==> src/rtl/hilo_mult_sequencer.sv <==
// hilo_mult_sequencer: iterative shift-add multiplier that owns the HI/LO pair.
// Started by mult/multu (start) and retires BITS_PER_CYC multiplier bits per RUN cycle.
// It writes the 2*WIDTH product into HI/LO, serves mfhi/mflo reads, and raises stall
// when a read or a new start arrives while a multiply is in flight.
// Optional feature macro: HILO_EARLY_TERM_EN finishes as soon as the remaining multiplier is zero.
// Ports:
//   clk, rst          clock (rising edge) and asynchronous active-low reset
//   start, is_signed  begin multiply; 1 = mult, 0 = multu (sampled with start)
//   op_a, op_b        multiplicand / multiplier (sampled with start)
//   rd_req, rd_sel    mfhi/mflo in EX; rd_sel 01 = HI, 10 = LO
//   rd_data           combinational read data (0 for other rd_sel codes)
//   hi, lo            architectural HI/LO registers
//   busy, done        state is RUN / one-cycle pulse after HI/LO update
//   stall             combinational: (start | rd_req) & busy
module hilo_mult_sequencer #(
  parameter int unsigned WIDTH        = 32,
  parameter int unsigned BITS_PER_CYC = 1
) (
  input  logic             clk,
  input  logic             rst,
  input  logic             start,
  input  logic             is_signed,
  input  logic [WIDTH-1:0] op_a,
  input  logic [WIDTH-1:0] op_b,
  input  logic             rd_req,
  input  logic [1:0]       rd_sel,
  output logic [WIDTH-1:0] rd_data,
  output logic [WIDTH-1:0] hi,
  output logic [WIDTH-1:0] lo,
  output logic             busy,
  output logic             stall,
  output logic             done
);

  localparam int unsigned PW    = 2 * WIDTH;
  localparam int unsigned STEPS = WIDTH / BITS_PER_CYC;
  localparam int unsigned CNT_W = (STEPS > 1) ? $clog2(STEPS) : 1;

  typedef enum logic [1:0] {
    IDLE = 2'd0,
    RUN  = 2'd1,
    DONE = 2'd2
  } state_e;

  state_e             state_q, state_d;
  logic [WIDTH-1:0]   hi_q, hi_d, lo_q, lo_d;
  logic [PW-1:0]      acc_q, acc_d;
  logic [PW-1:0]      mcand_q, mcand_d;
  logic [WIDTH-1:0]   mplier_q, mplier_d;
  logic [CNT_W-1:0]   cnt_q, cnt_d;
  logic               neg_q, neg_d;

  logic [WIDTH-1:0]   a_mag_c, b_mag_c;
  logic [PW-1:0]      partial_c, acc_sum_c, prod_c;
  logic [WIDTH-1:0]   mplier_nxt_c;
  logic               last_c;

  // Operand magnitudes for the accepting cycle.
  assign a_mag_c = (is_signed && op_a[WIDTH-1]) ? -op_a : op_a;
  assign b_mag_c = (is_signed && op_b[WIDTH-1]) ? -op_b : op_b;

  // Partial product of the pre-shifted multiplicand and the current multiplier digit.
  always_comb begin
    partial_c = '0;
    for (int unsigned j = 0; j < BITS_PER_CYC; j++) begin
      if (mplier_q[j]) partial_c = partial_c + (mcand_q << j);
    end
  end

  assign acc_sum_c    = acc_q + partial_c;
  assign prod_c       = neg_q ? -acc_sum_c : acc_sum_c;
  assign mplier_nxt_c = mplier_q >> BITS_PER_CYC;

`ifdef HILO_EARLY_TERM_EN
  // No set bits left above this digit: the accumulator is already final.
  assign last_c = (cnt_q == '0) || (mplier_nxt_c == '0);
`else
  assign last_c = (cnt_q == '0);
`endif

  // State and datapath registers.
  always_ff @(posedge clk or negedge rst) begin
    if (!rst) begin
      state_q  <= IDLE;
      hi_q     <= '0;
      lo_q     <= '0;
      acc_q    <= '0;
      mcand_q  <= '0;
      mplier_q <= '0;
      cnt_q    <= '0;
      neg_q    <= 1'b0;
    end else begin
      state_q  <= state_d;
      hi_q     <= hi_d;
      lo_q     <= lo_d;
      acc_q    <= acc_d;
      mcand_q  <= mcand_d;
      mplier_q <= mplier_d;
      cnt_q    <= cnt_d;
      neg_q    <= neg_d;
    end
  end

  // Next-state and datapath updates.
  always_comb begin
    state_d  = state_q;
    hi_d     = hi_q;
    lo_d     = lo_q;
    acc_d    = acc_q;
    mcand_d  = mcand_q;
    mplier_d = mplier_q;
    cnt_d    = cnt_q;
    neg_d    = neg_q;

    case (state_q)
      IDLE, DONE: begin
        state_d = IDLE;
        if (start) begin
          mcand_d  = PW'(a_mag_c);
          mplier_d = b_mag_c;
          neg_d    = is_signed & (op_a[WIDTH-1] ^ op_b[WIDTH-1]);
          acc_d    = '0;
          cnt_d    = CNT_W'(STEPS - 1);
          state_d  = RUN;
        end
      end
      RUN: begin
        acc_d    = acc_sum_c;
        mcand_d  = mcand_q << BITS_PER_CYC;
        mplier_d = mplier_nxt_c;
        cnt_d    = cnt_q - CNT_W'(1);
        if (last_c) begin
          {hi_d, lo_d} = prod_c;
          state_d      = DONE;
        end
      end
      default: state_d = IDLE;
    endcase
  end

  assign hi    = hi_q;
  assign lo    = lo_q;
  assign busy  = (state_q == RUN);
  assign done  = (state_q == DONE);
  assign stall = (start | rd_req) & busy;

  // Read mux; during RUN this shows stale HI/LO, which the stall keeps from committing.
  always_comb begin
    case (rd_sel)
      2'b01:   rd_data = hi_q;
      2'b10:   rd_data = lo_q;
      default: rd_data = '0;
    endcase
  end

endmodule
==> config.mk <==
export PLATFORM = asap7
export DESIGN_NAME = hilo_mult_sequencer
export DESIGN_NICKNAME = d
export VERILOG_FILES = /design/src/rtl/hilo_mult_sequencer.sv
export SDC_FILE = /design/constraint.sdc
export NUM_CORES = 1
export LEC_CHECK = 0
export BUFFER_PORTS_ARGS = -buffer_cell BUFx2_ASAP7_75t_R
export CAP_MARGIN = 20
export CORE_MARGIN = 2
export CORE_UTILIZATION = 57
export CORNER = BC
export CTS_BUF_LIST = BUFx8_ASAP7_75t_R BUFx16f_ASAP7_75t_R
export DETAILED_ROUTE_END_ITERATION = 10
export GPL_TIMING_DRIVEN = 0
export PLACE_DENSITY = 0.8
export SYNTH_ARGS = -nofsm -noshare
export SYNTH_HDL_FRONTEND = slang
export SYNTH_SLANG_ARGS = --single-unit
==> constraint.sdc <==
# times in ps, capacitances in fF
create_clock -name clk -period 580 [get_ports clk]
set_input_delay 29 -clock clk [delete_from_list [all_inputs] [get_ports clk]]
set_output_delay 29 -clock clk [all_outputs]
set_load 2 [all_outputs]
=== Word-level counts from Yosys, hierarchy flattened ===
Index checks and enable logic that the tools add are counted.

* Flip-flop bits (word level): 232
* Latch bits: 0
* Memory bits (writable): 0
* Bits in read-only memories: 0
* Input bits: 71
* Output and inout bits: 99
* Logic and storage cells: 48
* Memories kept: 0

* $add $sub $neg: 5
* Multipliers: 0
* Divide/modulo/power cells: 0
* Order comparisons: 0
* Eq/ne operators: 6
* Shifts and indexed selects: 0
* Mux-type cells: 16
* Bitwise logic cells: 4
* Reductions and logical operators: 9

{| class="wikitable"
|+ Operators by type and width
! operator !! number
|-
| $mux 64 || 4
|-
| $pmux 64 s2 || 2
|-
| $pmux 32 s2 || 2
|-
| $mux 32 || 3
|-
| $add 64x64->64 || 1
|-
| $neg 32->32 || 2
|-
| $neg 64->64 || 1
|-
| $pmux 5 s2 || 1
|-
| $reduce_and 2->1 || 3
|-
| $logic_not 5->1 || 1
|-
| $mux 5 || 1
|-
| $sub 5x1->5 const B || 1
|-
| $eq 2x1->1 const B || 2
|-
| $eq 2x2->1 const B || 2
|-
| $pmux 2 s2 || 1
|-
| $and 1x1->1 || 2
|-
| $logic_and 1x1->1 || 2
|-
| $logic_not 2->1 || 1
|-
| $mux 2 || 1
|-
| $ne 2x1->1 const B || 1
|-
| $ne 2x2->1 const B || 1
|-
| $reduce_bool 2->1 || 1
|-
| $reduce_or 2->1 || 1
|-
| $mux 1 || 1
|-
| 2 further kinds || 2
|}

=== Longest topological paths before layout ===
Gate-level depths: netlist of run 1.

* Depth after elaboration: 4
* Gate-level depth with buffers: 24
* Mapped depth without buffers: 17

=== Worst setup path after synthesis of run 1 ===
Ideal clock, no wire load.

* Path kind: flip-flop to flip-flop
* Start: reg mplier_q[0]
* End: reg hi_q[25], in the netlist hi[25]
* Library setup time: 14.7 ps
* Arrival time: 585.4 ps
* Data required time: 565.3 ps
* Slack: -20.1 ps
* Cell stages (with the launch flop): 24
* Buffers on the path: 7
* Period minus slack after synthesis: 600.1 ps
* Cells stage by stage: DFFASRHQNx1 BUFx3 BUFx3 BUFx3 BUFx3 BUFx2 BUFx3 BUFx2 NOR2x1 FAx1 NOR2x1 MAJx2 AO21x1 AO211x2 AO21x1 XNOR2x2 AND5x1 AND5x1 AND3x1 AND2x2 AND5x1 AO21x1 XOR2x2 OA21x2

* Longest elaborated chain between the ends: 4

{| class="wikitable"
|+ RTL lines
! element !! RTL line !! source
|-
| from (decl) || 49 || <nowiki>logic [WIDTH-1:0] mplier_q, mplier_d;</nowiki>
|-
| from (signal assigned) || 98 || <nowiki>mplier_q <= mplier_d;</nowiki>
|-
| $mux 64 * || 66 || <nowiki>if (mplier_q[j]) partial_c = partial_c + (mcand_q << j);</nowiki>
|-
| $add 64x64->64 * || 70 || <nowiki>assign acc_sum_c = acc_q + partial_c;</nowiki>
|-
| $neg 64->64 || 71 || <nowiki>assign prod_c = neg_q ? -acc_sum_c : acc_sum_c;</nowiki>
|-
| $mux 64 * || 71 ||
|-
| to (signal assigned) || 94 || <nowiki>hi_q <= hi_d;</nowiki>
|-
| to (decl) || 46 || <nowiki>logic [WIDTH-1:0] hi_q, hi_d, lo_q, lo_d;</nowiki>
|}

Mark *: on every way between the ends. The rest lies on a longest branch, timed or not.
A chain may end at the register's enable or synchronous reset.

=== Final worst setup path of run 1 ===
Ends and elaborated chain as after synthesis.

==> results.py, run 1 <==
metrics = {
    "status": {
        "outcome": "finished clean",
    },
    "min_path": {
        "hp-class": "input pin to flop",
    },
    "layout": {
        "fin_area_sq_um": 391.4,
        "diodes": 0,
        "final_common_cell": "BUFx2",
        "drive_gt1_frac": 0.4275,
        "nets": 3204,
        "final_cell_mix": "BUFx2 (458), AO21x1 (279), DFFASRHQNx1 (232), TIEHIx1 (232), XNOR2x2 (205)",
        "area_growth_pct": 11.24,
        "stdcell_count": 3321,
    },
    "floorplan": {
        "start_util": 0.5777,
        "fp.dieW_um": 28.84,
        "dieHeight_um": 28.84,
        "placementRows": 91,
        "die_area_sq_um": 832.0,
        "io_pins": 170,
        "design.core.area_sq_um": 609.0,
    },
    "global_routing": {
        "grt_pass1_wl_um": 14410,
        "grt_max_degree": 91,
        "grt_pass1_vias": 25280,
        "grt_usage": 0.1357,
        "grt_overflow": 0,
    },
    "routing": {
        "vias": 29030,
        "ant_nets": 0,
        "routed_via_density": 8.742,
        "drtIter0Drc": 765,
        "drc": 0,
        "routed_wl_um": 9824,
        "drt-pass1-iter-count": 4,
        "drt-wirelength-per-cell_um": 2.958,
    },
    "worst_setup_path": {
        "worstPathRequired_ps": 631,
        "worstSetupStartpointType": "flop",
        "max_stage_delay_ps": 39,
        "cp.arrival_ps": 617,
        "critPathTopFamily": "simple AND/OR/NAND/NOR gates",
        "crit_path_frequent_cell": "AO21x1",
        "critPathBufInv": 3,
        "slowest_stage": "DFFASRHQNx1",
        "cp_max_fo": 37,
        "cp_cell_sequence": "BUFx3 -> BUFx3 -> BUFx12f -> NOR2x1 -> FAx1 -> NOR2x1 -> MAJx2 -> AO21x1 -> AO211x2 -> AO21x1 -> XNOR2x2 -> AND5x1 -> AND5x2 -> AND3x2 -> AND2x2 -> AND5x1 -> AO21x1 -> XOR2x2 -> OA21x2",
        "worstSetupPathType": "flop to flop",
        "cp-end-kind": "flop",
    },
    "logic_synthesis": {
        "synth_seq_cells": 232,
        "yosysWarnings": 1,
        "synthCells": 2637,
        "seq_area_frac_synth": 0.2500,
        "syn_area_sq_um": 351.8,
        "avgSynthCellArea_sq_um": 0.1334,
        "synthDistinctLibCells": 39,
    },
    "clock_network": {
        "h-tree-depth": 1,
        "clock-sinks": 232,
        "cts_tree": "built",
        "clock-root-buffer": "BUFx8",
        "cts_buffers": 14,
        "clkTransAtPathRegs_ps": 16,
        "cts_max_path_buffers": 3,
        "clk_latency_ps": 66,
    },
    "timing": {
        "whs_ps": 2.954,
        "slew_violations": 0,
        "clock.fmax_ghz": 1.768,
        "min_period_ps": 565.5,
        "skew_ps": 6.444,
        "setup_viol": 0,
        "min_period_over_period": 0.9749,
        "rsz0062_at_grt": "no",
        "finalHoldViolCount": 0,
        "worstMarginPinSlew_ps": 212.4,
        "maxSlewHeadroom": 0.3362,
    },
    "place": {
        "placed_area_sq_um": 380.8,
        "place.gp.congestion": 0.6821,
        "dp_hpwl_um": 7944,
        "io_buffers": 168,
        "placed_cells": 3221,
    },
    "power": {
        "max-vdd-ir-drop_v": 0.006208,
        "leakagePower_nw": 238.4,
        "power_w": 0.006718,
        "power.density_nw_per_um2": 17160,
    },
    "flow_run": {
        "cap_viol_max_count": 0,
    },
}
==> report_power, final <==
part | switching (W) | internal, W | total, W | leakage (nW)
combinational | 0.00278 | 0.00239 | 0.00518 | 207
sequential | 0.000166 | 0.000937 | 0.00110 | 26.8
clock | 0.000222 | 0.000218 | 0.000440 | 4.73
total | 0.00317 | 0.00355 | 0.00672 | 238
==> routing by layer <==
layer	up-vias	wire, um	track usage
M7	-	11	0.001343
M6	2	16	0.0003671
M5	14	426	0.03479
M4	384	1399	0.04039
M3	2482	4871	0.2853
M2	15940	3098	0.2979
M1	10210	-	-
==> layout make-up <==
cell class / instances / area, sq um
Buffer: 222 / 16.52
Clock buffer: 15 / 4.374
Clock inverter: 8 / 0.5540
Fill cell: 3053 / 217.6
Inverter: 160 / 6.998
Multi-Input combinational cell: 2018 / 240.4
Sequential cell: 232 / 87.95
Tap cell: 182 / 5.307
Tie cell: 232 / 10.15
Timing Repair Buffer: 252 / 19.17
==> final timing paths <==
kind	slack (ps)	cells after the start	startpoint	to
max in group asynchronous	406	6	rst	acc_q[14]
max reg2reg	15	19	mplier_q[0]	hi[25]
min in group asynchronous	11	5	rst	hi[22]
min reg2reg	41	1	mcand_q[63]	mcand_q[63]
min	3	4	op_a[17]	mcand_q[17]
max	15	19	mplier_q[0]	hi[25]
==> logic make-up (layout without fill, tap and decap cells) <==
logic type | count (synthesis) | in the layout | synth area share
buf+inv | 386 | 657 | 0.06726
xor+xnor | 325 | 325 | 0.1481
simple gates | 717 | 717 | 0.1935
flops | 232 | 232 | 0.2500
other cells | 1 | 232 | 0.0001243
compound gates | 949 | 949 | 0.3308
fa+ha+maj | 27 | 27 | 0.01028
==> tightest hold or removal path: cells and delay by family <==
kind            cells  cell delay, ps
buf+inv             2              23
compound gates      1              13
xor+xnor            1              18
==> Yosys cell counts, drive strengths merged <==
cell type	instances	area (sq um)
OA211	36	4.199
AND5	15	1.750
AND3	96	8.398
XNOR2	205	32.88
OA31	36	7.873
OR2	74	6.474
AO21	279	24.41
AO32	33	3.849
INV	160	6.998
NOR3	6	0.9623
OA222	5	0.8748
AND4	54	5.511
XOR2	120	19.25
AOI22	13	1.895
OR4	66	6.736
OAI21	48	5.599
OAI22	186	27.12
BUF	226	16.66
NAND2	78	6.823
DFFASRHQN	232	87.95
AO22	6	0.7873
AOI221	3	0.6124
OA21	170	17.35
OA33	1	0.1458
OR5	6	0.6998
AO221	16	2.333
MAJ	26	3.412
AO211	6	1.400
AO31	35	8.165
TIEHI	1	0.04374
FA	1	0.2041
NAND3	35	5.613
NOR2	106	9.273
OA22	5	0.7290
OR3	56	4.899
AOI21	58	6.765
AOI211	13	2.274
AND2	125	10.94
==> metrics by stage <==
| step | util | worst slack (ps) | setup TNS, ps |
|---|---|---|---|
| after global placement | 0.6236 | -75.32 | -1883 |
| final | 0.6427 | 14.54 | 0 |
| after CTS | 0.6425 | 2.287 | 0 |
| after detailed placement | 0.6252 | -81.75 | -2182 |
| after floorplan | - | 0.7472 | 0 |
| after global routing | 0.6427 | 6.281 | 0 |
==> registers in the layout (all words and copies together), names as in the netlist <==
name / cells
hi: 32
lo: 32
mcand_q: 64
acc_q: 64
neg_q: 1
cnt_q: 5
mplier_q: 32
state_q: 2
==> repair_timing <==
action                     CTS  global route
pin swaps                    1             1
setup buffers                1             0
hold buffers                79             1
setup endpoints to repair   43             8
hold endpoints to repair   155             6
gates resized for setup      2             2
No activity file was read; power rests on OpenSTA's default activity.
==> run 2, diff against run 1 <==
Settings changed: HOLD_SLACK_MARGIN set to 6.0, RECOVER_POWER set to 50.
==> results.py, run 2 (synthesized netlist as in run 1, its figures left out) <==
metrics = {
    "status": {
        "outcome": "finished with violations",
        "failed_checks": "max-slew violations",
    },
    "clock_network": {
        "clock-root-buffer": "BUFx8",
        "clk_latency_ps": 66,
        "cts_tree": "built",
        "h-tree-depth": 1,
        "clock-sinks": 232,
        "cts_buffers": 14,
        "cts_max_path_buffers": 3,
        "clkTransAtPathRegs_ps": 18,
    },
    "floorplan": {
        "dieHeight_um": 28.84,
        "design.core.area_sq_um": 609.0,
        "placementRows": 91,
        "start_util": 0.5777,
        "die_area_sq_um": 832.0,
        "io_pins": 170,
        "fp.dieW_um": 28.84,
    },
    "routing": {
        "drc": 0,
        "drt-pass1-iter-count": 5,
        "routed_wl_um": 9933,
        "drtIter0Drc": 791,
        "drt-wirelength-per-cell_um": 2.937,
        "vias": 29460,
        "routed_via_density": 8.712,
        "ant_nets": 0,
    },
    "place": {
        "placed_cells": 3221,
        "dp_hpwl_um": 7944,
        "place.gp.congestion": 0.6821,
        "io_buffers": 168,
    },
    "global_routing": {
        "grt_pass1_wl_um": 14560,
        "grt_overflow": 0,
        "grt_max_degree": 88,
        "grt_pass1_vias": 25640,
        "grt_usage": 0.1370,
    },
    "power": {
        "leakagePower_nw": 240.2,
        "power_w": 0.006731,
        "power.density_nw_per_um2": 17040,
        "max-vdd-ir-drop_v": 0.006226,
    },
    "timing": {
        "finalHoldViolCount": 0,
        "slew_violations": 55,
        "worstMarginPinSlew_ps": 331.6,
        "rsz0062_at_grt": "no",
        "skew_ps": 5.934,
        "setup_viol": 0,
        "min_period_over_period": 0.9751,
        "min_period_ps": 565.6,
        "clock.fmax_ghz": 1.768,
        "maxSlewHeadroom": -0.03633,
        "final.setup.tns_ps": 0,
    },
    "flow_run": {
        "cap_viol_max_count": 0,
    },
    "layout": {
        "top_regs": "acc_q: 64 flops, mcand_q: 64 flops",
        "nets": 3265,
        "seq_area_sq_um": 87.95,
        "n_fill_cell": 3045,
        "drive_gt1_frac": 0.4384,
        "area_growth_pct": 12.29,
        "stdcell_count": 3382,
        "final_cell_mix": "BUFx2 (522), AO21x1 (279), DFFASRHQNx1 (232), TIEHIx1 (232), XNOR2x2 (205)",
        "diodes": 0,
        "final_common_cell": "BUFx2",
        "multiInputGateArea_sq_um": 240.4,
    },
    "worst_setup_path": {
        "cp.arrival_ps": 616,
        "worstPathRequired_ps": 631,
        "cp-end-kind": "flop",
        "worstSetupStartpointType": "flop",
        "cp_max_fo": 37,
        "worstSetupPathType": "flop to flop",
    },
    "min_path": {
        "hp-class": "input pin to flop",
    },
}
run 2: cell count changes in the layout (fill, tap and decap cells not counted), sizes merged:
cell,before,now
BUF,489,550
run 2: repair_timing:
item                                    in CTS  in global routing
endpoints found under the hold margin      157                  0
endpoints found under the setup margin      43                  8
pin swaps                                    1                  1
setup buffers                                1                  0
resized for setup                            2                  2
hold buffers                               141                  0
run 2: final cells by class:
class | instances | area share
Multi-Input combinational cell | 2018 | 0.6084
Clock inverter | 8 | 0.001402
Tie cell | 232 | 0.02568
Tap cell | 182 | 0.01343
Timing Repair Buffer | 313 | 0.05786
Inverter | 160 | 0.01771
Sequential cell | 232 | 0.2226
Buffer | 222 | 0.04181
Clock buffer | 15 | 0.01107
run 2: critical path: stages, from the launching register on:
cell and delay [ps]:
DFFASRHQNx1 39, BUFx3 27, BUFx3 28, BUFx12f 23
NOR2x1 17, FAx1 28, NOR2x1 15, MAJx2 22
AO21x1 25, AO211x2 26, AO21x1 26, XNOR2x2 29
AND5x1 37, AND5x2 39, AND3x2 30, AND2x2 23
AND5x1 36, AO21x1 17, XOR2x2 26, OA21x2 15
run 2: per-layer routing:
| metal | global-route usage | wire length, um |
|---|---|---|
| M3 | 0.2898 | 4946 |
| M7 | 0.001343 | 11 |
| M6 | 0.0003671 | 3 |
| M2 | 0.2992 | 3090 |
| M5 | 0.03503 | 430 |
| M4 | 0.04062 | 1451 |
run 2: power breakdown:
part	total [W]	internal [W]	switching, W
combinational	0.00519	0.00240	0.00279
clock	0.000440	0.000218	0.000222
sequential	0.00110	0.000938	0.000166
run 2: worst paths after layout:
| kind | end | slack, ps | cells after the start | startpoint |
|---|---|---|---|---|
| min in group asynchronous | acc_q[61] | 66 | 5 | rst |
| max in group asynchronous | mcand_q[23] | 295 | 6 | rst |
| worst max register to register | hi[25] | 14 | 19 | mplier_q[0] |
| worst max-delay path | hi[25] | 14 | 19 | mplier_q[0] |
| worst min-delay path | mcand_q[1] | 11 | 4 | op_a[31] |
| worst min register to register | mcand_q[63] | 41 | 1 | mcand_q[63] |
run 2: through the flow:
step	hold WS, ps	utilization	area [sq um]	worst slack, ps
2_1_floorplan	12.10	-	362.2	0.7472
3_3_place_gp	40.53	0.6236	379.8	-75.32
3_5_place_dp	40.49	0.6252	380.8	-81.75
4_1_cts	6.268	0.6500	395.8	2.287
5_1_grt	9.422	0.6488	395.1	6.281
6_report	10.59	0.6488	395.1	14.45
